Note: the PDK is modified. The flow below ran on ASAP7 with modified .lib files, in which the cells' delays, pin capacitances and power were randomly rescaled. The results are therefore not those of the original ASAP7. The other PDK files (.lef, .gds, wire RC) are unchanged.

[config.mk]
export PLATFORM = asap7
export DESIGN_NAME = fifo_ctrl
export DESIGN_NICKNAME = d
export VERILOG_FILES = /design/src/rtl/fifo_pkg.sv /design/src/rtl/fifo_ctrl_ptr.sv /design/src/rtl/fifo_ctrl.sv
export SDC_FILE = /design/constraint.sdc
export NUM_CORES = 1
export LEC_CHECK = 0
export BUFFER_PORTS_ARGS = -buffer_cell BUFx3_ASAP7_75t_R
export CAP_MARGIN = 5
export CORE_UTILIZATION = 54
export CORNER = TC
export CTS_CLUSTER_SIZE = 28
export DETAILED_ROUTE_END_ITERATION = 12
export PLACE_DENSITY = 0.89
export SYNTH_ARGS = -nofsm -noshare
export SYNTH_HDL_FRONTEND = slang
export SYNTH_HIERARCHICAL = 1
export SYNTH_MINIMUM_KEEP_SIZE = 0
export SYNTH_SLANG_ARGS = --single-unit
export TC_NLDM_LIB_FILES = /design/modified/asap7sc7p5t_AO_RVT_TT_nldm_211120.lib /design/modified/asap7sc7p5t_INVBUF_RVT_TT_nldm_220122.lib /design/modified/asap7sc7p5t_OA_RVT_TT_nldm_211120.lib /design/modified/asap7sc7p5t_SIMPLE_RVT_TT_nldm_211120.lib /design/modified/asap7sc7p5t_SEQ_RVT_TT_nldm_220123.lib
[constraint.sdc]
# times in ps, capacitances in fF
create_clock -name clk_i -period 245 [get_ports clk_i]
set_clock_uncertainty 5 [all_clocks]
set_input_delay 24.5 -clock clk_i [delete_from_list [all_inputs] [get_ports clk_i]]
set_output_delay 24.5 -clock clk_i [all_outputs]
set_load 2 [all_outputs]
[src/rtl/fifo_pkg.sv]
// fifo_pkg: shared sizing, types and state encoding for the FIFO controller.
//   DEPTH       number of RAM entries (>= 2, any value; wrap is explicit)
//   VECTOR_SIZE RAM word width
//   data_t / address_t / usedw_t and the fifo_state_t controller states.
package fifo_pkg;

  localparam int DEPTH       = 8;
  localparam int VECTOR_SIZE = 8;
  localparam int ADDR_W      = $clog2(DEPTH);
  // One extra bit so the occupancy can represent DEPTH itself.
  localparam int USEDW_W     = $clog2(DEPTH) + 1;

  typedef logic [VECTOR_SIZE-1:0] data_t;
  typedef logic [ADDR_W-1:0]      address_t;
  typedef logic [USEDW_W-1:0]     usedw_t;

  typedef enum logic [1:0] {
    S_EMPTY = 2'd0,
    S_MID   = 2'd1,
    S_FULL  = 2'd2
  } fifo_state_t;

endpackage

[src/rtl/fifo_ctrl_ptr.sv]
// fifo_ptr: wrapping RAM address counter (0..DEPTH-1) with synchronous clear.
//   clk_i  clock, rising edge
//   clr_i  synchronous clear to 0 (dominates inc_i)
//   inc_i  advance by one, wrapping DEPTH-1 -> 0
//   ptr_o  current (registered) address
module fifo_ptr
  import fifo_pkg::*;
(
  input  logic     clk_i,
  input  logic     clr_i,
  input  logic     inc_i,
  output address_t ptr_o
);

  address_t ptr_q, ptr_d;

  // Explicit compare-and-wrap so non-power-of-two depths work.
  always_comb begin
    ptr_d = ptr_q;
    if (inc_i)
      ptr_d = (ptr_q == address_t'(DEPTH - 1)) ? '0 : ptr_q + address_t'(1);
  end

  always_ff @(posedge clk_i) begin
    if (clr_i) ptr_q <= '0;
    else       ptr_q <= ptr_d;
  end

  assign ptr_o = ptr_q;

endmodule

[src/rtl/fifo_ctrl.sv]
// fifo_ctrl: sequences a dual-address vector RAM as a synchronous FIFO.
//   clk_i / rst_i        clock and synchronous active-high reset
//   push_i / pop_i       write / read requests
//   clr_err_i            clears the sticky overflow/underflow flags
//   wr_en_o / rd_en_o    RAM strobes (combinational from accepted requests)
//   count_push_o/_pop_o  RAM write / read addresses (registered pointers)
//   usedw_o              occupancy 0..DEPTH
//   full/empty/almost_*  status flags
//   data_valid_o         RAM data_out carries a popped word this cycle
//   overflow/underflow_o sticky rejected-push / rejected-pop errors
module fifo_ctrl
  import fifo_pkg::*;
#(
  parameter int AF_TH = DEPTH - 2,
  parameter int AE_TH = 2
) (
  input  logic     clk_i,
  input  logic     rst_i,
  input  logic     push_i,
  input  logic     pop_i,
  input  logic     clr_err_i,
  output logic     wr_en_o,
  output logic     rd_en_o,
  output address_t count_push_o,
  output address_t count_pop_o,
  output usedw_t   usedw_o,
  output logic     full_o,
  output logic     empty_o,
  output logic     almost_full_o,
  output logic     almost_empty_o,
  output logic     data_valid_o,
  output logic     overflow_o,
  output logic     underflow_o
);

  fifo_state_t state_q, state_d;
  usedw_t      usedw_q, usedw_d;
  logic        dv_q;
  logic        ovf_q, ovf_d;
  logic        udf_q, udf_d;
  logic        push_ok, pop_ok;

  assign empty_o = (state_q == S_EMPTY);
  assign full_o  = (state_q == S_FULL);

  // No empty bypass: a pop needs stored data. At full, a push is still
  // taken alongside a pop (RAM reads before it writes the same address).
  assign pop_ok  = pop_i & ~empty_o;
  assign push_ok = push_i & (~full_o | pop_ok);

  assign wr_en_o = push_ok & ~rst_i;
  assign rd_en_o = pop_ok  & ~rst_i;

  fifo_ptr u_wptr (
    .clk_i (clk_i),
    .clr_i (rst_i),
    .inc_i (push_ok),
    .ptr_o (count_push_o)
  );

  fifo_ptr u_rptr (
    .clk_i (clk_i),
    .clr_i (rst_i),
    .inc_i (pop_ok),
    .ptr_o (count_pop_o)
  );

  always_comb begin
    usedw_d = usedw_q;
    case ({push_ok, pop_ok})
      2'b10:   usedw_d = usedw_q + usedw_t'(1);
      2'b01:   usedw_d = usedw_q - usedw_t'(1);
      default: usedw_d = usedw_q;
    endcase
  end

  // Only a net push or net pop can move the state; push+pop holds it.
  always_comb begin
    state_d = state_q;
    case (state_q)
      S_EMPTY: if (push_ok) state_d = S_MID;
      S_MID: begin
        if (push_ok && !pop_ok && usedw_q == usedw_t'(DEPTH - 1))
          state_d = S_FULL;
        else if (pop_ok && !push_ok && usedw_q == usedw_t'(1))
          state_d = S_EMPTY;
      end
      S_FULL:  if (pop_ok && !push_ok) state_d = S_MID;
      default: state_d = S_EMPTY;
    endcase
  end

  // A fresh error takes priority over a coincident clear.
  assign ovf_d = (push_i & ~push_ok) | (ovf_q & ~clr_err_i);
  assign udf_d = (pop_i  & ~pop_ok)  | (udf_q & ~clr_err_i);

  always_ff @(posedge clk_i) begin
    if (rst_i) begin
      state_q <= S_EMPTY;
      usedw_q <= '0;
      dv_q    <= 1'b0;
      ovf_q   <= 1'b0;
      udf_q   <= 1'b0;
    end else begin
      state_q <= state_d;
      usedw_q <= usedw_d;
      dv_q    <= rd_en_o;
      ovf_q   <= ovf_d;
      udf_q   <= udf_d;
    end
  end

  assign usedw_o        = usedw_q;
  assign almost_full_o  = (usedw_q >= usedw_t'(AF_TH));
  assign almost_empty_o = (usedw_q <= usedw_t'(AE_TH));
  assign data_valid_o   = dv_q;
  assign overflow_o     = ovf_q;
  assign underflow_o    = udf_q;

endmodule

[asap7_excerpts/config.mk]
# Some lines of asap7/config.mk
# A value set with ?= is a default, which the design's own settings replace.
export DONT_USE_CELLS          = *x1p*_ASAP7* *xp*_ASAP7*
export DONT_USE_CELLS          += SDF* ICG*
export MIN_ROUTING_LAYER       ?= M2
export MIN_CLK_ROUTING_LAYER   ?= M4
export MAX_ROUTING_LAYER       ?= M7
[asap7_excerpts/tech.lef]
# Some lines of asap7/lef/asap7_tech_1x_201209.lef
LAYER M1
  TYPE ROUTING ;
  DIRECTION VERTICAL ;
  PITCH 0.036 ;
  WIDTH 0.018 ;
END M1
LAYER M2
  TYPE ROUTING ;
  DIRECTION HORIZONTAL ;
  WIDTH 0.018 ;
  PITCH 0.045 0.036 ;
END M2
LAYER M3
  TYPE ROUTING ;
  DIRECTION VERTICAL ;
  PITCH 0.036 ;
  WIDTH 0.018 ;
END M3
LAYER M4
  TYPE ROUTING ;
  DIRECTION HORIZONTAL ;
  PITCH 0.048 ;
  WIDTH 0.024 ;
END M4
LAYER M5
  TYPE ROUTING ;
  DIRECTION VERTICAL ;
  PITCH 0.048 ;
  WIDTH 0.024 ;
END M5
LAYER M6
  TYPE ROUTING ;
  DIRECTION HORIZONTAL ;
  PITCH 0.064 ;
  WIDTH 0.032 ;
END M6
LAYER M7
  TYPE ROUTING ;
  DIRECTION VERTICAL ;
  PITCH 0.064 ;
  WIDTH 0.032 ;
  TYPE ROUTING ;
  DIRECTION VERTICAL ;
END M7
# Some lines of asap7/lef/asap7sc7p5t_28_R_1x_220121a.lef
SITE asap7sc7p5t
  CLASS CORE ;
  SIZE 0.054 BY 0.270 ;
END asap7sc7p5t
[asap7_excerpts/setRC.tcl]
# Some lines of asap7/setRC.tcl
# kohm/um and fF/um, for estimates until the routed wires are extracted.
set_layer_rc -layer M2 -resistance 4.62311E-02 -capacitance 1.84542E-01
set_layer_rc -layer M3 -resistance 3.63251E-02 -capacitance 1.53955E-01
set_layer_rc -layer M4 -resistance 2.03083E-02 -capacitance 1.89434E-01
set_layer_rc -layer M5 -resistance 1.93005E-02 -capacitance 1.71593E-01
set_layer_rc -layer M6 -resistance 1.18619E-02 -capacitance 1.76146E-01
set_layer_rc -layer M7 -resistance 1.25311E-02 -capacitance 1.47030E-01
set_wire_rc -signal -resistance 3.23151E-02 -capacitance 1.73323E-01
set_wire_rc -clock -resistance 5.13971E-02 -capacitance 1.44549E-01
[asap7_excerpts/modified/cells.lib]
/* modified .lib: these are not the original PDK's values */
/* An excerpt, not the whole library; the values are the modified ones that the flow read. Cells:
   for some kinds of gate, the type with the most instances after synthesis (run 1). It also covers
   part of the worst setup path after synthesis (run 1). Some of that path's arcs have their delay
   table, with only the index points near the path's slews and loads. Where several tables fit an
   arc's edges, the slowest sets its delay; tables that set no delay on this path are left out. The
   other tables are samples, cut to their first index points. Units and nominal conditions, the same
   in each file, are given once. Other cells, attributes and tables are omitted. */
/* /design/modified/asap7sc7p5t_AO_RVT_TT_nldm_211120.lib (modified) */
library (asap7sc7p5t_AO_RVT_TT_nldm_211120) {
  delay_model : table_lookup;
  capacitive_load_unit (1,ff);
  leakage_power_unit : "1pW";
  time_unit : "1ps";
  voltage_unit : "1V";
  input_threshold_pct_fall : 50;
  input_threshold_pct_rise : 50;
  nom_voltage : 0.7;
  output_threshold_pct_fall : 50;
  output_threshold_pct_rise : 50;
  slew_lower_threshold_pct_fall : 10;
  slew_lower_threshold_pct_rise : 10;
  slew_upper_threshold_pct_fall : 90;
  slew_upper_threshold_pct_rise : 90;
  lu_table_template (delay_template_7x7_x1) {
    variable_1 : input_net_transition;
    variable_2 : total_output_net_capacitance;
  }
  power_lut_template (power_template_7x7_x1) {
    variable_1 : input_transition_time;
    variable_2 : total_output_net_capacitance;
  }
  cell (AO21x1_ASAP7_75t_R) {
    area : 0.08748;
    leakage_power () {
      value : 53.3865;
    }
    pin (Y) {
      direction : output;
      function : "(A1 * A2) + (B)";
      max_capacitance : 46.08;
      internal_power () {
        related_pin : "B";
        when : "(!A1 * !A2)";
        rise_power (power_template_7x7_x1) {
          index_1 ("5, 10");
          index_2 ("0.72, 1.44");
          values ( \
            "0.122297, 0.127202", \
            "0.117264, 0.121892" \
          );
        }
      }
    }
    pin (A1) {
      direction : input;
      capacitance : 0.750634;
      rise_capacitance : 0.750634;
      fall_capacitance : 0.739097;
    }
    pin (A2) {
      direction : input;
      capacitance : 0.769527;
      rise_capacitance : 0.769527;
      fall_capacitance : 0.768973;
    }
    pin (B) {
      direction : input;
      capacitance : 0.770495;
      rise_capacitance : 0.762088;
      fall_capacitance : 0.770495;
    }
  }
  cell (AO33x2_ASAP7_75t_R) {
    area : 0.1458;
    pin (Y) {
      direction : output;
      function : "(A1 * A2 * A3) + (B1 * B2 * B3)";
      max_capacitance : 92.16;
      timing () {
        related_pin : "B2";
        timing_sense : positive_unate;
        timing_type : combinational;
        when : "(A1 * A2 * !A3 * B1 * B3)";
        cell_fall (delay_template_7x7_x1) {
          index_1 ("10, 20");
          index_2 ("1.44, 2.88, 5.76");
          values ( \
            "38.5793, 42.5907, 48.93", \
            "41.2854, 45.2981, 51.6505" \
          );
        }
      }
    }
    pin (A1) {
      direction : input;
      capacitance : 0.665127;
      rise_capacitance : 0.658542;
      fall_capacitance : 0.665127;
    }
    pin (A2) {
      direction : input;
      capacitance : 0.579104;
      rise_capacitance : 0.579104;
      fall_capacitance : 0.575139;
    }
    pin (A3) {
      direction : input;
      capacitance : 0.623923;
      rise_capacitance : 0.623923;
      fall_capacitance : 0.619299;
    }
    pin (B1) {
      direction : input;
      capacitance : 0.709352;
      rise_capacitance : 0.708854;
      fall_capacitance : 0.709352;
    }
    pin (B2) {
      direction : input;
      capacitance : 0.631649;
      rise_capacitance : 0.631649;
      fall_capacitance : 0.622087;
    }
    pin (B3) {
      direction : input;
      capacitance : 0.660196;
      rise_capacitance : 0.660196;
      fall_capacitance : 0.649713;
    }
  }
}
/* /design/modified/asap7sc7p5t_INVBUF_RVT_TT_nldm_220122.lib (modified) */
library (asap7sc7p5t_INVBUF_RVT_TT_nldm_211120) {
  lu_table_template (delay_template_7x7_x1) {
    variable_1 : input_net_transition;
    variable_2 : total_output_net_capacitance;
  }
  cell (BUFx2_ASAP7_75t_R) {
    area : 0.0729;
    leakage_power () {
      value : 87.3126;
    }
    pin (Y) {
      direction : output;
      function : "A";
      max_capacitance : 92.16;
    }
    pin (A) {
      direction : input;
      capacitance : 0.475508;
      rise_capacitance : 0.475508;
      fall_capacitance : 0.475465;
    }
  }
  cell (BUFx6f_ASAP7_75t_R) {
    area : 0.1458;
    pin (Y) {
      direction : output;
      function : "A";
      max_capacitance : 184.32;
      timing () {
        related_pin : "A";
        timing_sense : positive_unate;
        timing_type : combinational;
        cell_fall (delay_template_7x7_x1) {
          index_1 ("10, 20, 40");
          index_2 ("2.88, 5.76, 11.52, 23.04");
          values ( \
            "12.9106, 14.5534, 17.3036, 22.2103", \
            "15.5201, 17.1396, 19.8901, 24.7851", \
            "19.9098, 21.6097, 24.4557, 29.3909" \
          );
        }
      }
    }
    pin (A) {
      direction : input;
      capacitance : 1.07055;
      rise_capacitance : 1.0695;
      fall_capacitance : 1.07055;
    }
  }
  cell (INVx1_ASAP7_75t_R) {
    area : 0.04374;
    leakage_power () {
      value : 24.0446;
    }
    pin (Y) {
      direction : output;
      function : "!A";
      max_capacitance : 46.08;
    }
    pin (A) {
      direction : input;
      capacitance : 0.582732;
      rise_capacitance : 0.582732;
      fall_capacitance : 0.582468;
    }
  }
  cell (INVx4_ASAP7_75t_R) {
    area : 0.08748;
    pin (Y) {
      direction : output;
      function : "!A";
      max_capacitance : 184.32;
      timing () {
        related_pin : "A";
        timing_sense : negative_unate;
        timing_type : combinational;
        cell_fall (delay_template_7x7_x1) {
          index_1 ("10, 20, 40, 80");
          index_2 ("2.88, 5.76, 11.52");
          values ( \
            "5.69315, 7.644, 11.2756", \
            "7.45931, 10.057, 14.0553", \
            "9.76945, 13.4019, 18.7813", \
            "12.7179, 17.7456, 25.2133" \
          );
        }
      }
    }
    pin (A) {
      direction : input;
      capacitance : 2.19626;
      rise_capacitance : 2.19593;
      fall_capacitance : 2.19626;
    }
  }
}
/* /design/modified/asap7sc7p5t_OA_RVT_TT_nldm_211120.lib (modified) */
library (asap7sc7p5t_OA_RVT_TT_nldm_211120) {
  lu_table_template (delay_template_7x7_x1) {
    variable_1 : input_net_transition;
    variable_2 : total_output_net_capacitance;
  }
  cell (OA21x2_ASAP7_75t_R) {
    area : 0.10206;
    leakage_power () {
      value : 113.806;
    }
    pin (Y) {
      direction : output;
      function : "(A1 * B) + (A2 * B)";
      max_capacitance : 92.16;
      timing () {
        related_pin : "A1";
        timing_sense : positive_unate;
        timing_type : combinational;
        cell_rise (delay_template_7x7_x1) {
          index_1 ("5, 10");
          index_2 ("1.44, 2.88, 5.76");
          values ( \
            "15.5658, 18.2874, 23.0111", \
            "16.6882, 19.4079, 24.1258" \
          );
        }
      }
    }
    pin (A1) {
      direction : input;
      capacitance : 0.576871;
      rise_capacitance : 0.569031;
      fall_capacitance : 0.576871;
    }
    pin (A2) {
      direction : input;
      capacitance : 0.608287;
      rise_capacitance : 0.607281;
      fall_capacitance : 0.608287;
    }
    pin (B) {
      direction : input;
      capacitance : 0.59556;
      rise_capacitance : 0.59556;
      fall_capacitance : 0.587715;
    }
  }
}
/* /design/modified/asap7sc7p5t_SIMPLE_RVT_TT_nldm_211120.lib (modified) */
library (asap7sc7p5t_SIMPLE_RVT_TT_nldm_211120) {
  lu_table_template (delay_template_7x7_x1) {
    variable_1 : input_net_transition;
    variable_2 : total_output_net_capacitance;
  }
  power_lut_template (power_template_7x7_x1) {
    variable_1 : input_transition_time;
    variable_2 : total_output_net_capacitance;
  }
  cell (AND3x1_ASAP7_75t_R) {
    area : 0.08748;
    leakage_power () {
      value : 52.3952;
    }
    pin (Y) {
      direction : output;
      function : "(A * B * C)";
      max_capacitance : 46.08;
      timing () {
        related_pin : "A";
        timing_sense : positive_unate;
        timing_type : combinational;
        cell_rise (delay_template_7x7_x1) {
          index_1 ("5, 10");
          index_2 ("0.72, 1.44");
          values ( \
            "22.1222, 25.9425", \
            "23.431, 27.299" \
          );
        }
      }
      internal_power () {
        related_pin : "C";
        rise_power (power_template_7x7_x1) {
          index_1 ("5, 10, 20");
          index_2 ("0.72, 1.44");
          values ( \
            "0.0990343, 0.103354", \
            "0.0957776, 0.0998997", \
            "0.0909765, 0.0947164" \
          );
        }
      }
    }
    pin (A) {
      direction : input;
      capacitance : 0.748989;
      rise_capacitance : 0.74816;
      fall_capacitance : 0.748989;
    }
    pin (B) {
      direction : input;
      capacitance : 0.702329;
      rise_capacitance : 0.702329;
      fall_capacitance : 0.687198;
    }
    pin (C) {
      direction : input;
      capacitance : 0.701408;
      rise_capacitance : 0.701408;
      fall_capacitance : 0.684882;
    }
  }
  cell (NAND2x1_ASAP7_75t_R) {
    area : 0.08748;
    leakage_power () {
      value : 60.2154;
    }
    pin (Y) {
      direction : output;
      function : "(!A) + (!B)";
      max_capacitance : 46.08;
    }
    pin (A) {
      direction : input;
      capacitance : 1.12881;
      rise_capacitance : 1.12881;
      fall_capacitance : 1.08753;
    }
    pin (B) {
      direction : input;
      capacitance : 1.12898;
      rise_capacitance : 1.12728;
      fall_capacitance : 1.12898;
    }
  }
  cell (NAND2x2_ASAP7_75t_R) {
    area : 0.1458;
    pin (Y) {
      direction : output;
      function : "(!A) + (!B)";
      max_capacitance : 92.16;
      timing () {
        related_pin : "A";
        timing_sense : negative_unate;
        timing_type : combinational;
        cell_rise (delay_template_7x7_x1) {
          index_1 ("5, 10");
          index_2 ("2.88, 5.76, 11.52, 23.04");
          values ( \
            "12.6769, 18.1065, 29.0396, 50.7863", \
            "14.2464, 19.8455, 30.755, 52.5134" \
          );
        }
      }
    }
    pin (A) {
      direction : input;
      capacitance : 2.19114;
      rise_capacitance : 2.19114;
      fall_capacitance : 2.1062;
    }
    pin (B) {
      direction : input;
      capacitance : 2.32505;
      rise_capacitance : 2.32348;
      fall_capacitance : 2.32505;
    }
  }
  cell (NOR2x1_ASAP7_75t_R) {
    area : 0.08748;
    leakage_power () {
      value : 37.7489;
    }
    pin (Y) {
      direction : output;
      function : "(!A * !B)";
      max_capacitance : 46.08;
      timing () {
        related_pin : "A";
        timing_sense : negative_unate;
        timing_type : combinational;
        cell_rise (delay_template_7x7_x1) {
          index_1 ("5, 10");
          index_2 ("0.72, 1.44, 2.88");
          values ( \
            "9.4011, 12.243, 17.8417", \
            "10.9242, 13.7885, 19.4163" \
          );
        }
      }
    }
    pin (A) {
      direction : input;
      capacitance : 0.881197;
      rise_capacitance : 0.848094;
      fall_capacitance : 0.881197;
    }
    pin (B) {
      direction : input;
      capacitance : 0.895118;
      rise_capacitance : 0.895118;
      fall_capacitance : 0.892945;
    }
  }
  cell (OR2x2_ASAP7_75t_R) {
    area : 0.08748;
    leakage_power () {
      value : 90.1116;
    }
    pin (Y) {
      direction : output;
      function : "(A) + (B)";
      max_capacitance : 92.16;
    }
    pin (A) {
      direction : input;
      capacitance : 0.663799;
      rise_capacitance : 0.64905;
      fall_capacitance : 0.663799;
    }
    pin (B) {
      direction : input;
      capacitance : 0.682201;
      rise_capacitance : 0.682201;
      fall_capacitance : 0.680622;
    }
  }
  cell (OR3x1_ASAP7_75t_R) {
    area : 0.08748;
    pin (Y) {
      direction : output;
      function : "(A) + (B) + (C)";
      max_capacitance : 46.08;
      timing () {
        related_pin : "C";
        timing_sense : positive_unate;
        timing_type : combinational;
        cell_fall (delay_template_7x7_x1) {
          index_1 ("5, 10");
          index_2 ("1.44, 2.88");
          values ( \
            "25.8593, 30.7314", \
            "26.7901, 31.6692" \
          );
        }
      }
    }
    pin (A) {
      direction : input;
      capacitance : 0.774877;
      rise_capacitance : 0.774877;
      fall_capacitance : 0.77213;
    }
    pin (B) {
      direction : input;
      capacitance : 0.724511;
      rise_capacitance : 0.709683;
      fall_capacitance : 0.724511;
    }
    pin (C) {
      direction : input;
      capacitance : 0.724886;
      rise_capacitance : 0.708675;
      fall_capacitance : 0.724886;
    }
  }
  cell (OR5x1_ASAP7_75t_R) {
    area : 0.11664;
    pin (Y) {
      direction : output;
      function : "(A) + (B) + (C) + (D) + (E)";
      max_capacitance : 46.08;
      timing () {
        related_pin : "E";
        timing_sense : positive_unate;
        timing_type : combinational;
        cell_fall (delay_template_7x7_x1) {
          index_1 ("10, 20, 40");
          index_2 ("0.72, 1.44, 2.88");
          values ( \
            "38.1547, 41.8618, 47.8363", \
            "39.7001, 43.4115, 49.3811", \
            "42.3492, 46.0719, 52.0329" \
          );
        }
      }
    }
    pin (A) {
      direction : input;
      capacitance : 0.676826;
      rise_capacitance : 0.676826;
      fall_capacitance : 0.675039;
    }
    pin (B) {
      direction : input;
      capacitance : 0.615264;
      rise_capacitance : 0.600184;
      fall_capacitance : 0.615264;
    }
    pin (C) {
      direction : input;
      capacitance : 0.613088;
      rise_capacitance : 0.597576;
      fall_capacitance : 0.613088;
    }
    pin (D) {
      direction : input;
      capacitance : 0.613913;
      rise_capacitance : 0.598724;
      fall_capacitance : 0.613913;
    }
    pin (E) {
      direction : input;
      capacitance : 0.662787;
      rise_capacitance : 0.646497;
      fall_capacitance : 0.662787;
    }
  }
  cell (XNOR2x2_ASAP7_75t_R) {
    area : 0.16038;
    leakage_power () {
      value : 205.787;
    }
    pin (Y) {
      direction : output;
      function : "(A * B) + (!A * !B)";
      max_capacitance : 92.16;
      timing () {
        related_pin : "A";
        timing_sense : positive_unate;
        timing_type : combinational;
        when : "B";
        cell_rise (delay_template_7x7_x1) {
          index_1 ("5, 10, 20");
          index_2 ("1.44, 2.88");
          values ( \
            "24.5785, 28.7265", \
            "25.8744, 30.0219", \
            "28.3977, 32.5314" \
          );
        }
      }
    }
    pin (A) {
      direction : input;
      capacitance : 0.933749;
      rise_capacitance : 0.929657;
      fall_capacitance : 0.933749;
    }
    pin (B) {
      direction : input;
      capacitance : 0.902734;
      rise_capacitance : 0.902734;
      fall_capacitance : 0.802339;
    }
  }
}
/* /design/modified/asap7sc7p5t_SEQ_RVT_TT_nldm_220123.lib (modified) */
library (asap7sc7p5t_SEQ_RVT_TT_nldm_220123) {
  lu_table_template (delay_template_7x7) {
    variable_1 : input_net_transition;
    variable_2 : total_output_net_capacitance;
  }
  power_lut_template (passive_power_template_7x1) {
    variable_1 : input_transition_time;
  }
  cell (DFFHQNx1_ASAP7_75t_R) {
    area : 0.2916;
    leakage_power () {
      value : 151.626;
    }
    pin (QN) {
      direction : output;
      function : "IQN";
      max_capacitance : 46.08;
      timing () {
        related_pin : "CLK";
        timing_sense : non_unate;
        timing_type : rising_edge;
        cell_fall (delay_template_7x7) {
          index_1 ("5, 10");
          index_2 ("0.72, 1.44");
          values ( \
            "31.7776, 35.4404", \
            "32.9947, 36.6565" \
          );
        }
      }
    }
    pin (CLK) {
      direction : input;
      capacitance : 0.569683;
      rise_capacitance : 0.56936;
      fall_capacitance : 0.569683;
      internal_power () {
        when : "(!D * !QN)";
        fall_power (passive_power_template_7x1) {
          index_1 ("5, 10, 20");
          values ( \
            "0.889447, 0.884128, 0.874984" \
          );
        }
      }
    }
    pin (D) {
      direction : input;
      capacitance : 0.670586;
      rise_capacitance : 0.670586;
      fall_capacitance : 0.666847;
    }
    ff (IQN,IQNN) {
      clocked_on : "CLK";
      next_state : "!D";
    }
  }
}
Results with the modified .lib:
The excerpt's cells in the synthesized netlist (run 1)

Instances and area:

| library cell                  | number | area of all instances (sq um) |
|---|---|---|
| INVx1                         | 19     | 0.831 |
| DFFHQNx1                      | 15     | 4.374 |
| AO21x1                        | 12     | 1.050 |
| AND3x1                        | 10     | 0.875 |
| BUFx2                         | 7      | 0.510 |
| NOR2x1                        | 6      | 0.525 |
| OA21x2                        | 5      | 0.510 |
| OR2x2                         | 4      | 0.350 |
| INVx4                         | 3      | 0.262 |
| OR3x1                         | 3      | 0.262 |
| XNOR2x2                       | 2      | 0.321 |
| BUFx6f                        | 2      | 0.292 |
| OR5x1                         | 2      | 0.233 |
| NAND2x1                       | 2      | 0.175 |
| AO33x2                        | 1      | 0.146 |
| NAND2x2                       | 1      | 0.146 |
| types not in the excerpt (11) | 26     | 2.901 |
| all cells                     | 120    | 13.764 |

Slew, load and delay along the worst setup path after synthesis (run 1)

OpenSTA, ideal clock, no wires.

Path type: register to register
Launch clock arrival: 0.0 ps

Arc by arc:

| library cell | pins      | transitions  | input transition (ps) | fanout | output load (fF) | arc delay (ps) | output arrival (ps) |
|---|---|---|---|---|---|---|---|
| DFFHQNx1     | CLK -> QN | rise -> fall | 0.0                   | 1      | 1.07             | 32.3           | 32.3 |
| BUFx6f       | A -> Y    | fall -> fall | 15.2                  | 7      | 5.77             | 15.9           | 48.3 |
| NAND2x2      | A -> Y    | fall -> rise | 8.3                   | 8      | 6.83             | 21.3           | 69.5 |
| INVx4        | A -> Y    | rise -> fall | 34.9                  | 2      | 2.72             | 9.0            | 78.5 |
| OR3x1        | C -> Y    | fall -> fall | 9.7                   | 3      | 1.69             | 27.6           | 106.1 |
| OR5x1        | E -> Y    | fall -> fall | 15.1                  | 1      | 0.62             | 38.4           | 144.5 |
| AO33x2       | B2 -> Y   | fall -> fall | 12.7                  | 1      | 0.67             | 37.1           | 181.7 |

Arrival time: 181.7 ps
Required time: 235.3 ps
Path slack: 53.6 ps

Results with the modified .lib:
==> impl_metrics.py, run 1 <==
metrics = {
    "status": {
        "run_status": "completed",
    },
    "clock_network": {
        "cts_repair_resize_count": 0,
        "h-tree-depth": 1,
        "max-clock-path-buffers": 2,
        "post_cts_hold_buffer_count": 0,
        "tritoncts": "built",
        "clk-insertion-delay-late_ps": 33,
        "tritoncts_num_sinks": 15,
        "ctsRootBufferMaster": "BUFx2",
        "cts_inserted_buffers": 3,
        "number_of_buffers_inserted_by_post_cts_setup_repair": 0,
        "cts.clk_slew.worst_paths_ps": 26,
    },
    "critical_path": {
        "slowest_delay_ps": 57,
        "timing_worst_setup_path_type": "reg2out",
        "timing.critical_path.max_delay_family": "flip-flops",
        "worst_setup_path_start_kind": "register",
        "critical_path_required_ps": 216,
        "cell_with_the_largest_stage_delay_on_the_worst_path": "DFFHQNx1",
        "worst-path-buf-inv": 2,
        "capturing_element_type_of_the_critical_path": "primary output",
        "cp_cell_sequence": "INVx1 > NAND2x1 > OA21x2 > AND2x2 > BUFx3",
        "worstPathMaxFanout": 7,
        "arrival_time_at_the_worst_endpoint_ps": 190,
    },
    "floorplanning": {
        "placeableCoreArea_um2": 24.4,
        "die_height_um": 7.05,
        "dieWidth_um": 7.05,
        "num_io_pins": 24,
        "initial_core_utilization_pct": 56.4,
        "die_area_um2": 49.7,
        "std_cell_rows": 18,
    },
    "timing": {
        "min_period_over_period_pct": 89.5,
        "remaining_max_slew_budget_at_the_tightest_pin_pct": 80.2,
        "max_freq_mhz": 4560,
        "grt_setup_unrepaired": "no",
        "timing_worst_slew_pin_value_ps": 63.3,
        "finalSetupViolCount": 0,
        "hold_fails_final_rpt": 0,
        "layout_min_cycle_time_ps": 219,
        "timing.final.max_slew_violations": 0,
        "timing.hold.ws_ps": 3.87,
        "setup-tns-final_ps": 0,
    },
    "yosys": {
        "synthesis.area_um2": 13.8,
        "syn-mean-instance-area_um2": 0.115,
        "synth_warnings": 34,
        "synth.ff_latch_count": 15,
        "synth-async-reset-ratio_pct": 0,
        "syn_inst": 120,
        "dominantRegCellSynth": "DFFHQNx1",
        "yosysUniqueCellTypes": 27,
        "yosysSeqAreaShare_pct": 31.8,
        "synth_fp_nets": 125,
    },
    "layout": {
        "fill_cells": 136,
        "layout.area.seq_um2": 4.37,
        "layout-area-overhead-vs-synth_pct": 18.7,
        "nNetsFinal": 144,
        "drive_gt1_share_pct": 42.8,
        "fin_cells": 174,
        "post-route-util_pct": 67.0,
        "multi_input_comb_area_um2": 7.35,
        "insertedDiodeCount": 0,
    },
    "route": {
        "drt.antenna.violating_nets": 0,
        "dr_total_vias": 1067,
        "post-route-drc-count": 0,
        "drt-pass1-iter-count": 3,
        "finalWirelength_um": 252,
        "vias_per_cell": 6.13,
        "drt-m2-wl_um": 91,
        "detailroute.wirelength.m3_um": 125,
        "routed-wl-m4_um": 25,
        "drt_first_iter_violations": 21,
        "highest_layer": "M5",
        "routed_wire_length_per_instance_um": 1.45,
    },
    "placement": {
        "gp_congestion": 0.504,
        "place_inst": 170,
        "post-dp-hpwl_um": 205,
        "total_of_buffers_placed_on_input_and_output_ports": 23,
    },
    "power": {
        "leakage_nw": 9.17,
        "p_per_area_nw_per_um2": 14000,
        "maximum_vdd_drop_uv": 6000,
    },
    "grt": {
        "grt-ovfl-total": 0,
        "grt_start_max_net_pins": 12,
        "grt.total_usage_pct": 6.85,
        "first_global_vias": 1051,
        "first_pass_grt_wire_length_um": 449,
    },
    "job": {
        "maxcap_violations": 0,
    },
    "worst_hold_path": {
        "min-delay-path-class": "in2reg",
    },
}
## placed cells by master, fill, tap and decap left out, types with 2 or more instances in the layout
cell type,Yosys,routed
NOR2x1,6,6
INVx4,3,3
BUFx3,0,23
OA21x2,5,5
AOI211x1,2,2
INVx1,19,19
AND2x2,8,8
INVx3,2,2
NAND2x1,2,2
AO21x1,12,12
OR2x2,4,4
DFFHQNx1,15,15
OR5x1,2,2
AND3x1,10,10
BUFx2,7,3
AO21x2,2,2
OA211x2,3,3
AND5x1,3,3
OR3x1,3,3
XNOR2x2,2,2
AND4x1,2,2
## power by group
part           leakage, nW  switching (mW)  internal, mW  total (mW)
Clock                0.191          0.0300        0.0153      0.0453
Sequential            2.20         0.00831         0.122       0.131
Combinational         6.77          0.0259        0.0270      0.0529
Total                 9.17          0.0641         0.165       0.229
## synth_stat cells (2+ instances only)
master,n,share of area [%]
XNOR2x2,2,2.3
INVx3,2,1.1
DFFHQNx1,15,32
AND3x1,10,6.4
BUFx6f,2,2.1
AND5x1,3,2.5
OR2x2,4,2.5
AND2x2,8,5.1
AO21x2,2,1.5
AOI211x1,2,2.5
INVx1,19,6.0
OA21x2,5,3.7
OR3x1,3,1.9
AND4x1,2,1.5
NAND2x1,2,1.3
NOR2x1,6,3.8
OR5x1,2,1.7
BUFx2,7,3.7
AO21x1,12,7.6
INVx4,3,1.9
OA211x2,3,2.5
## per-layer routing
| metal | vias up | track usage, % |
|---|---|---|
| M1 | 437 | - |
| M2 | 547 | 14.1 |
| M3 | 66 | 14.2 |
| M4 | 17 | 2.42 |
| M5 | 0 | 2.65 |
| M6 | 0 | 0 |
| M7 | - | 0 |
## per-stage QoR
step / cell area [µm²] / total power, mW / setup WS [ps]
finish: 16.3 / 0.229 / 25.7
global route: 16.3 / 0.234 / 18.4
CTS: 16.3 / 0.229 / 27.0
detailed placement: 16.0 / 0.188 / 37.7
global placement: 16.0 / 0.187 / 39.4
floorplan: 13.8 / 0.178 / 53.6
## path summary, 6_finish.rpt
| check | end | from | cells after the start | slack [ps] |
|---|---|---|---|---|
| setup / recovery | wr_en_o | state_q[1]$_SDFFE_PP0P_ | 5 | 26 |
| hold / removal | underflow_o$_SDFF_PP0_ | rst_i | 2 | 4 |
| setup reg to reg | state_q[0]$_SDFFE_PP0P_ | state_q[1]$_SDFFE_PP0P_ | 5 | 34 |
| hold reg to reg | underflow_o$_SDFF_PP0_ | underflow_o$_SDFF_PP0_ | 2 | 43 |
## worst register-to-register path, stage by stage (launching register included)
cell	delay [ps]
DFFHQNx1	56
NAND2x2	35
INVx4	9
OR3x1	29
OR5x1	40
AO33x2	37
## layout make-up
type                    instances  area share [%]
clock inverters                 1           0.624
clock buffers                   3            1.34
multi-input cells              72            45.0
flip-flops and latches         15            26.8
repair buffers                 23            12.3
inverters                      24            7.58
well taps                      36            6.42
## state kept, by name (all words and copies together), names as in the netlist
| name | count |
|---|---|
| overflow_o | 1 |
| underflow_o | 1 |
| u_rptr/ptr_o | 3 |
| usedw_o | 4 |
| state_q | 2 |
| data_valid_o | 1 |
| u_wptr/ptr_o | 3 |
## logic make-up after synthesis
logic type                synth area share (%)
AOI/OAI and AO/OA                         23.3
xor gates and xnor gates                  2.33
buffers and inverters                     14.8
DFF                                       31.8
and+or+nand+nor                           27.8
Note: power is estimated with default switching activity, not from simulation.
==> run 2: changes to the inputs <==
Settings changed: CORE_UTILIZATION 54 to 52, PLACE_DENSITY 0.89 to 0.88, SYNTH_HIERARCHICAL 1 to unset, SYNTH_MINIMUM_KEEP_SIZE 0 to unset.
Results with the modified .lib:
==> impl_metrics.py, run 2 <==
metrics = {
    "status": {
        "run_status": "completed",
    },
    "placement": {
        "dpl_worst_slack_ps": 35.2,
        "place_inst": 150,
        "total_of_buffers_placed_on_input_and_output_ports": 23,
        "placement.cell_area_um2": 14.7,
        "gp_congestion": 0.481,
        "post-dp-hpwl_um": 164,
    },
    "clock_network": {
        "cts_inserted_buffers": 3,
        "tritoncts_num_sinks": 15,
        "ctsRootBufferMaster": "BUFx2",
        "number_of_buffers_inserted_by_post_cts_setup_repair": 0,
        "h-tree-depth": 1,
        "cts.clk_slew.worst_paths_ps": 24,
        "clk-insertion-delay-late_ps": 32,
        "max-clock-path-buffers": 2,
        "tritoncts": "built",
    },
    "timing": {
        "timing.final.max_slew_violations": 0,
        "layout_min_cycle_time_ps": 213,
        "setup-tns-final_ps": 0,
        "finalSetupViolCount": 0,
        "hold_fails_final_rpt": 0,
        "timing_worst_slew_pin_value_ps": 82.6,
        "max_freq_mhz": 4690,
        "min_period_over_period_pct": 87.1,
        "remaining_max_slew_budget_at_the_tightest_pin_pct": 74.2,
        "timing.final.ws_setup_ps": 31.7,
        "grt_setup_unrepaired": "no",
    },
    "yosys": {
        "synth_warnings": 1,
        "synth-async-reset-ratio_pct": 0,
        "post_synth_main_area_contributors": "DFFHQNx1, INVx1, XNOR2x1",
        "ys_top_cells_by_count": "INVx1, DFFHQNx1, AND2x2",
        "syn_inst": 100,
        "yosys.area.top_type": "DFFHQNx1",
        "dominantRegCellSynth": "DFFHQNx1",
        "synth_top_area_share_pct": 35.3,
        "synth.ff_latch_count": 15,
        "yosysUniqueCellTypes": 30,
        "synth_fp_nets": 105,
        "synthesis.area_um2": 12.4,
        "yosysMostFrequentCell": "INVx1",
        "syn-mean-instance-area_um2": 0.124,
        "yosysSeqAreaShare_pct": 35.3,
    },
    "route": {
        "vias_per_cell": 5.79,
        "finalWirelength_um": 206,
        "drt-pass1-iter-count": 2,
        "routed_wire_length_per_instance_um": 1.33,
        "drt_first_iter_violations": 31,
        "post-route-drc-count": 0,
        "drt.antenna.violating_nets": 0,
        "dr_total_vias": 898,
    },
    "grt": {
        "grt.total_usage_pct": 5.49,
        "first_pass_grt_wire_length_um": 351,
        "first_global_vias": 847,
        "grt-ovfl-total": 0,
        "grt_start_max_net_pins": 15,
    },
    "power": {
        "maximum_vdd_drop_uv": 5770,
        "leakage_nw": 9.00,
        "pwr-share-comb_pct": 20.8,
        "p_per_area_nw_per_um2": 14200,
        "pwr-share-seq_pct": 59.9,
        "p_switching_mw": 0.0563,
        "cell_internal_pwr_mw": 0.158,
        "power.switching_fraction_pct": 26.2,
        "clock_power_share_pct": 19.3,
    },
    "layout": {
        "final_cell_mix": "BUFx3, INVx1, DFFHQNx1, AND2x2",
        "most_common_library_cell_in_the_layout_ignoring_fill_and_taps": "BUFx3",
        "post-route-util_pct": 68.3,
        "insertedDiodeCount": 0,
        "finish.instance_area_um2": 15.1,
        "layout-area-overhead-vs-synth_pct": 21.6,
        "largest_register_ff_count": 4,
        "fin_cells": 155,
        "nNetsFinal": 127,
        "drive_gt1_share_pct": 43.8,
    },
    "worst_hold_path": {
        "hold_depth": 3,
        "min-delay-path-class": "in2reg",
    },
    "critical_path": {
        "capturing_element_type_of_the_critical_path": "primary output",
        "timing_worst_setup_path_type": "reg2out",
        "worstPathMaxFanout": 5,
        "critical_path_required_ps": 216,
        "worst_r2r_path_depth": 5,
        "worst_setup_path_start_kind": "register",
        "arrival_time_at_the_worst_endpoint_ps": 184,
    },
    "floorplanning": {
        "std_cell_rows": 17,
        "dieWidth_um": 6.88,
        "initial_core_utilization_pct": 56.2,
        "die_height_um": 6.88,
        "placeableCoreArea_um2": 22.1,
        "num_io_pins": 24,
        "die_area_um2": 47.3,
    },
    "job": {
        "maxcap_violations": 0,
    },
}
==> run 2: changes by cell type after synthesis, moves of 4 or more <==
cell     change
AO21x1       -9
AND3x1       -5
XNOR2x1      +4
BUFx2        -4
==> run 2: cell type report <==
type | count | area [µm²]
Inverter | 19 | 0.875
Timing Repair Buffer | 24 | 2.08
Clock inverter | 1 | 0.0729
Multi-Input combinational cell | 59 | 6.46
Tap cell | 34 | 0.991
Clock buffer | 3 | 0.219
Fill cell | 114 | 6.98
Sequential cell | 15 | 4.37
==> run 2: worst paths after layout <==
path,slack (ps),from,end
max,32,state_q[0]$_SDFFE_PP0P_,wr_en_o
min,5,clr_err_i,underflow_o$_SDFF_PP0_
max reg2reg,35,state_q[1]$_SDFFE_PP0P_,usedw_o[2]$_SDFFE_PP0P_
min reg2reg,43,underflow_o$_SDFF_PP0_,underflow_o$_SDFF_PP0_
==> run 2: cell families after synthesis <==
logic type | Yosys count | share of synthesized area (%)
buffers and inverters | 26 | 12.6
DFF | 15 | 35.3
and+or+nand+nor | 33 | 26.0
xor gates and xnor gates | 6 | 8.24
AOI/OAI and AO/OA | 20 | 17.9
==> run 2: per-stage QoR <==
stage / hold slack (ps) / power, mW
3_3_place_gp: 33.1 / 0.177
3_5_place_dp: 32.9 / 0.177
5_1_grt: 3.79 / 0.219
4_1_cts: 4.91 / 0.215
6_report: 5.17 / 0.214
2_1_floorplan: 17.1 / 0.168
==> run 2: layer usage <==
layer / global-route usage, % / up-vias / wire length (µm)
M5: 1.49 / 0 / 5
M3: 11.5 / 67 / 106
M1: - / 362 / -
M7: 0 / - / 0
M6: 0 / 0 / 0
M4: 2.06 / 15 / 18
M2: 11.5 / 454 / 75
==> run 2: power by group through the flow <==
| stage | combinational [mW] | sequential, mW | clock (mW) |
|---|---|---|---|
| final | 0.0446 | 0.128 | 0.0415 |
| after global routing | 0.0463 | 0.129 | 0.0444 |
| after global placement | 0.0439 | 0.133 | 0 |
| after detailed placement | 0.0444 | 0.133 | 0 |
| after floorplan | 0.0394 | 0.128 | 0 |
| after CTS | 0.0448 | 0.128 | 0.0424 |
==> run 2: critical path: stages, from the launching register on <==
cell and delay (ps):
DFFHQNx1 54, INVx1 20, OR3x1 38, AND3x1 25, BUFx3 14
==> run 2: timing repair <==
action	in CTS	in global routing
resized for setup	0	0
endpoints found under the hold margin	3	0
hold buffers	1	0
==> run 3: changes to the inputs <==
Settings changed: ABC_AREA set to 1, CORE_UTILIZATION 52 to 54, PLACE_DENSITY 0.88 to 0.89.
Results with the modified .lib:
==> impl_metrics.py, run 3 <==
metrics = {
    "placement": {
        "total_of_buffers_placed_on_input_and_output_ports": 23,
        "dpl_worst_slack_ps": 38.8,
        "gp_congestion": 0.467,
        "post-dp-hpwl_um": 199,
        "placement.cell_area_um2": 16.6,
    },
    "timing": {
        "timing_worst_slew_pin_value_ps": 101,
        "timing.final.ws_setup_ps": 40.8,
        "max_freq_mhz": 4900,
        "layout_min_cycle_time_ps": 204,
        "setup-tns-final_ps": 0,
        "min_period_over_period_pct": 83.4,
        "timing.hold.ws_ps": 11.6,
        "finalSetupViolCount": 0,
        "remaining_max_slew_budget_at_the_tightest_pin_pct": 68.6,
        "hold_fails_final_rpt": 0,
        "grt_setup_unrepaired": "no",
        "timing.final.max_slew_violations": 0,
    },
    "route": {
        "drt.antenna.violating_nets": 0,
        "drt_first_iter_violations": 12,
        "routed_wire_length_per_instance_um": 1.24,
        "vias_per_cell": 5.31,
        "finalWirelength_um": 231,
        "dr_total_vias": 987,
        "post-route-drc-count": 0,
        "drt-pass1-iter-count": 2,
    },
    "worst_hold_path": {
        "min-delay-path-class": "in2reg",
    },
    "floorplanning": {
        "initial_core_utilization_pct": 57.1,
        "num_io_pins": 24,
        "std_cell_rows": 18,
        "placeableCoreArea_um2": 24.4,
        "dieWidth_um": 7.08,
        "die_height_um": 7.08,
        "die_area_um2": 50.1,
    },
    "yosys": {
        "syn_inst": 127,
        "synth_warnings": 1,
        "yosysSeqAreaShare_pct": 31.4,
        "synth.ff_latch_count": 15,
        "yosysUniqueCellTypes": 23,
        "synthesis.area_um2": 13.9,
        "ys_top_cells_by_count": "INVx1, OAI21x1, DFFHQNx1, NOR2x1, NAND2x1",
        "post_synth_main_area_contributors": "DFFHQNx1, OAI21x1, NOR2x1",
        "yosysMostFrequentCell": "INVx1",
        "synth_top_area_share_pct": 31.4,
        "syn-mean-instance-area_um2": 0.110,
        "yosys.area.top_type": "DFFHQNx1",
        "dominantRegCellSynth": "DFFHQNx1",
        "synth_fp_nets": 132,
        "synth-async-reset-ratio_pct": 0,
    },
    "clock_network": {
        "cts_inserted_buffers": 3,
        "clk-insertion-delay-late_ps": 31,
        "max-clock-path-buffers": 2,
        "ctsRootBufferMaster": "BUFx2",
        "number_of_buffers_inserted_by_post_cts_setup_repair": 0,
        "cts.clk_slew.worst_paths_ps": 22,
        "tritoncts_num_sinks": 15,
        "h-tree-depth": 1,
        "tritoncts": "built",
    },
    "grt": {
        "grt_start_max_net_pins": 12,
        "first_pass_grt_wire_length_um": 391,
        "grt-ovfl-total": 0,
        "grt.total_usage_pct": 6.05,
        "first_global_vias": 985,
    },
    "layout": {
        "drive_gt1_share_pct": 29.3,
        "multi_input_comb_area_um2": 7.52,
        "largest_register_ff_count": 4,
        "layout.area.seq_um2": 4.37,
        "final_cell_mix": "INVx1, BUFx3, OAI21x1, NOR2x1, DFFHQNx1",
        "insertedDiodeCount": 0,
        "finish.instance_area_um2": 17.0,
        "layout-area-overhead-vs-synth_pct": 22.2,
        "nNetsFinal": 156,
        "fill_cells": 133,
        "most_common_library_cell_in_the_layout_ignoring_fill_and_taps": "INVx1",
    },
    "status": {
        "run_status": "completed",
    },
    "critical_path": {
        "worstPathMaxFanout": 9,
        "timing_worst_setup_path_type": "reg2reg",
        "regToRegSetupSlack_ps": 41,
        "capturing_element_type_of_the_critical_path": "register",
        "slowest_delay_ps": 49,
        "crit_path_frequent_cell": "INVx1",
        "critical_path_required_ps": 264,
        "worst_setup_path_start_kind": "register",
        "cell_with_the_largest_stage_delay_on_the_worst_path": "DFFHQNx1",
        "arrival_time_at_the_worst_endpoint_ps": 224,
        "cp_cell_sequence": "INVx4 > OAI21x1 > INVx1 > NOR2x2 > INVx1 > NOR2x1 > OAI21x1 > INVx1 > NOR2x2",
    },
    "power": {
        "maximum_vdd_drop_uv": 6970,
        "p_per_area_nw_per_um2": 13000,
        "leakage_nw": 9.05,
    },
    "job": {
        "maxcap_violations": 0,
    },
}
==> run 3: critical path, delay by kind of cell, from the launching register on <==
kind	cells	cell delay [ps]
buf+inv	4	63
simple gates	3	43
compound gates	2	35
flops	1	49
==> run 3: timing repair <==
item                      CTS  global route
hold endpoints to repair    0             1
gates resized for setup     0             0
hold buffers                0             1
==> run 3: path summary, 6_finish.rpt <==
| check | end | depth (start not counted) | startpoint |
|---|---|---|---|
| worst max-delay path | usedw_o[2]$_SDFFE_PP0P_ | 9 | state_q[0]$_SDFFE_PP0P_ |
| worst min register to register | u_wptr.ptr_o[2]$_SDFFE_PP0P_ | 2 | u_wptr.ptr_o[2]$_SDFFE_PP0P_ |
| worst min-delay path | usedw_o[3]$_SDFFE_PP0P_ | 3 | rst_i |
| worst max register to register | usedw_o[2]$_SDFFE_PP0P_ | 9 | state_q[0]$_SDFFE_PP0P_ |
==> run 3: cell families after synthesis <==
logic type	after synthesis	synth area share, %
flops	15	31.4
simple gates	44	31.0
xor+xnor	1	1.15
buf+inv	40	14.6
compound gates	27	21.9
==> run 3: area by class of cell <==
| cell class | instances | area share, % |
|---|---|---|
| flip-flops and latches | 15 | 25.7 |
| repair buffers | 24 | 12.2 |
| well taps | 36 | 6.16 |
| clock buffers | 4 | 1.97 |
| multi-input cells | 72 | 44.2 |
| inverters | 35 | 9.76 |
==> run 3: report_power, final <==
| part | switching (mW) | internal, mW | leakage, nW |
|---|---|---|---|
| logic | 0.0304 | 0.0210 | 6.61 |
| registers | 0.00569 | 0.121 | 2.21 |
| clock network | 0.0250 | 0.0196 | 0.229 |
| total | 0.0611 | 0.161 | 9.05 |
==> run 3: metrics by stage <==
| step | power, mW | cells | utilization, % |
|---|---|---|---|
| 2_1_floorplan | 0.172 | 127 | - |
| 3_3_place_gp | 0.181 | 181 | 68.1 |
| 3_5_place_dp | 0.182 | 181 | 68.1 |
| 4_1_cts | 0.223 | 185 | 69.5 |
| 5_1_grt | 0.228 | 186 | 69.8 |
| 6_report | 0.222 | 186 | 69.8 |
==> run 3: per-layer routing <==
layer	track usage [%]	routed length [µm]
M3	13.0	123
M5	1.45	7
M4	2.84	15
M2	12.0	83
M7	0	0
M6	0	0
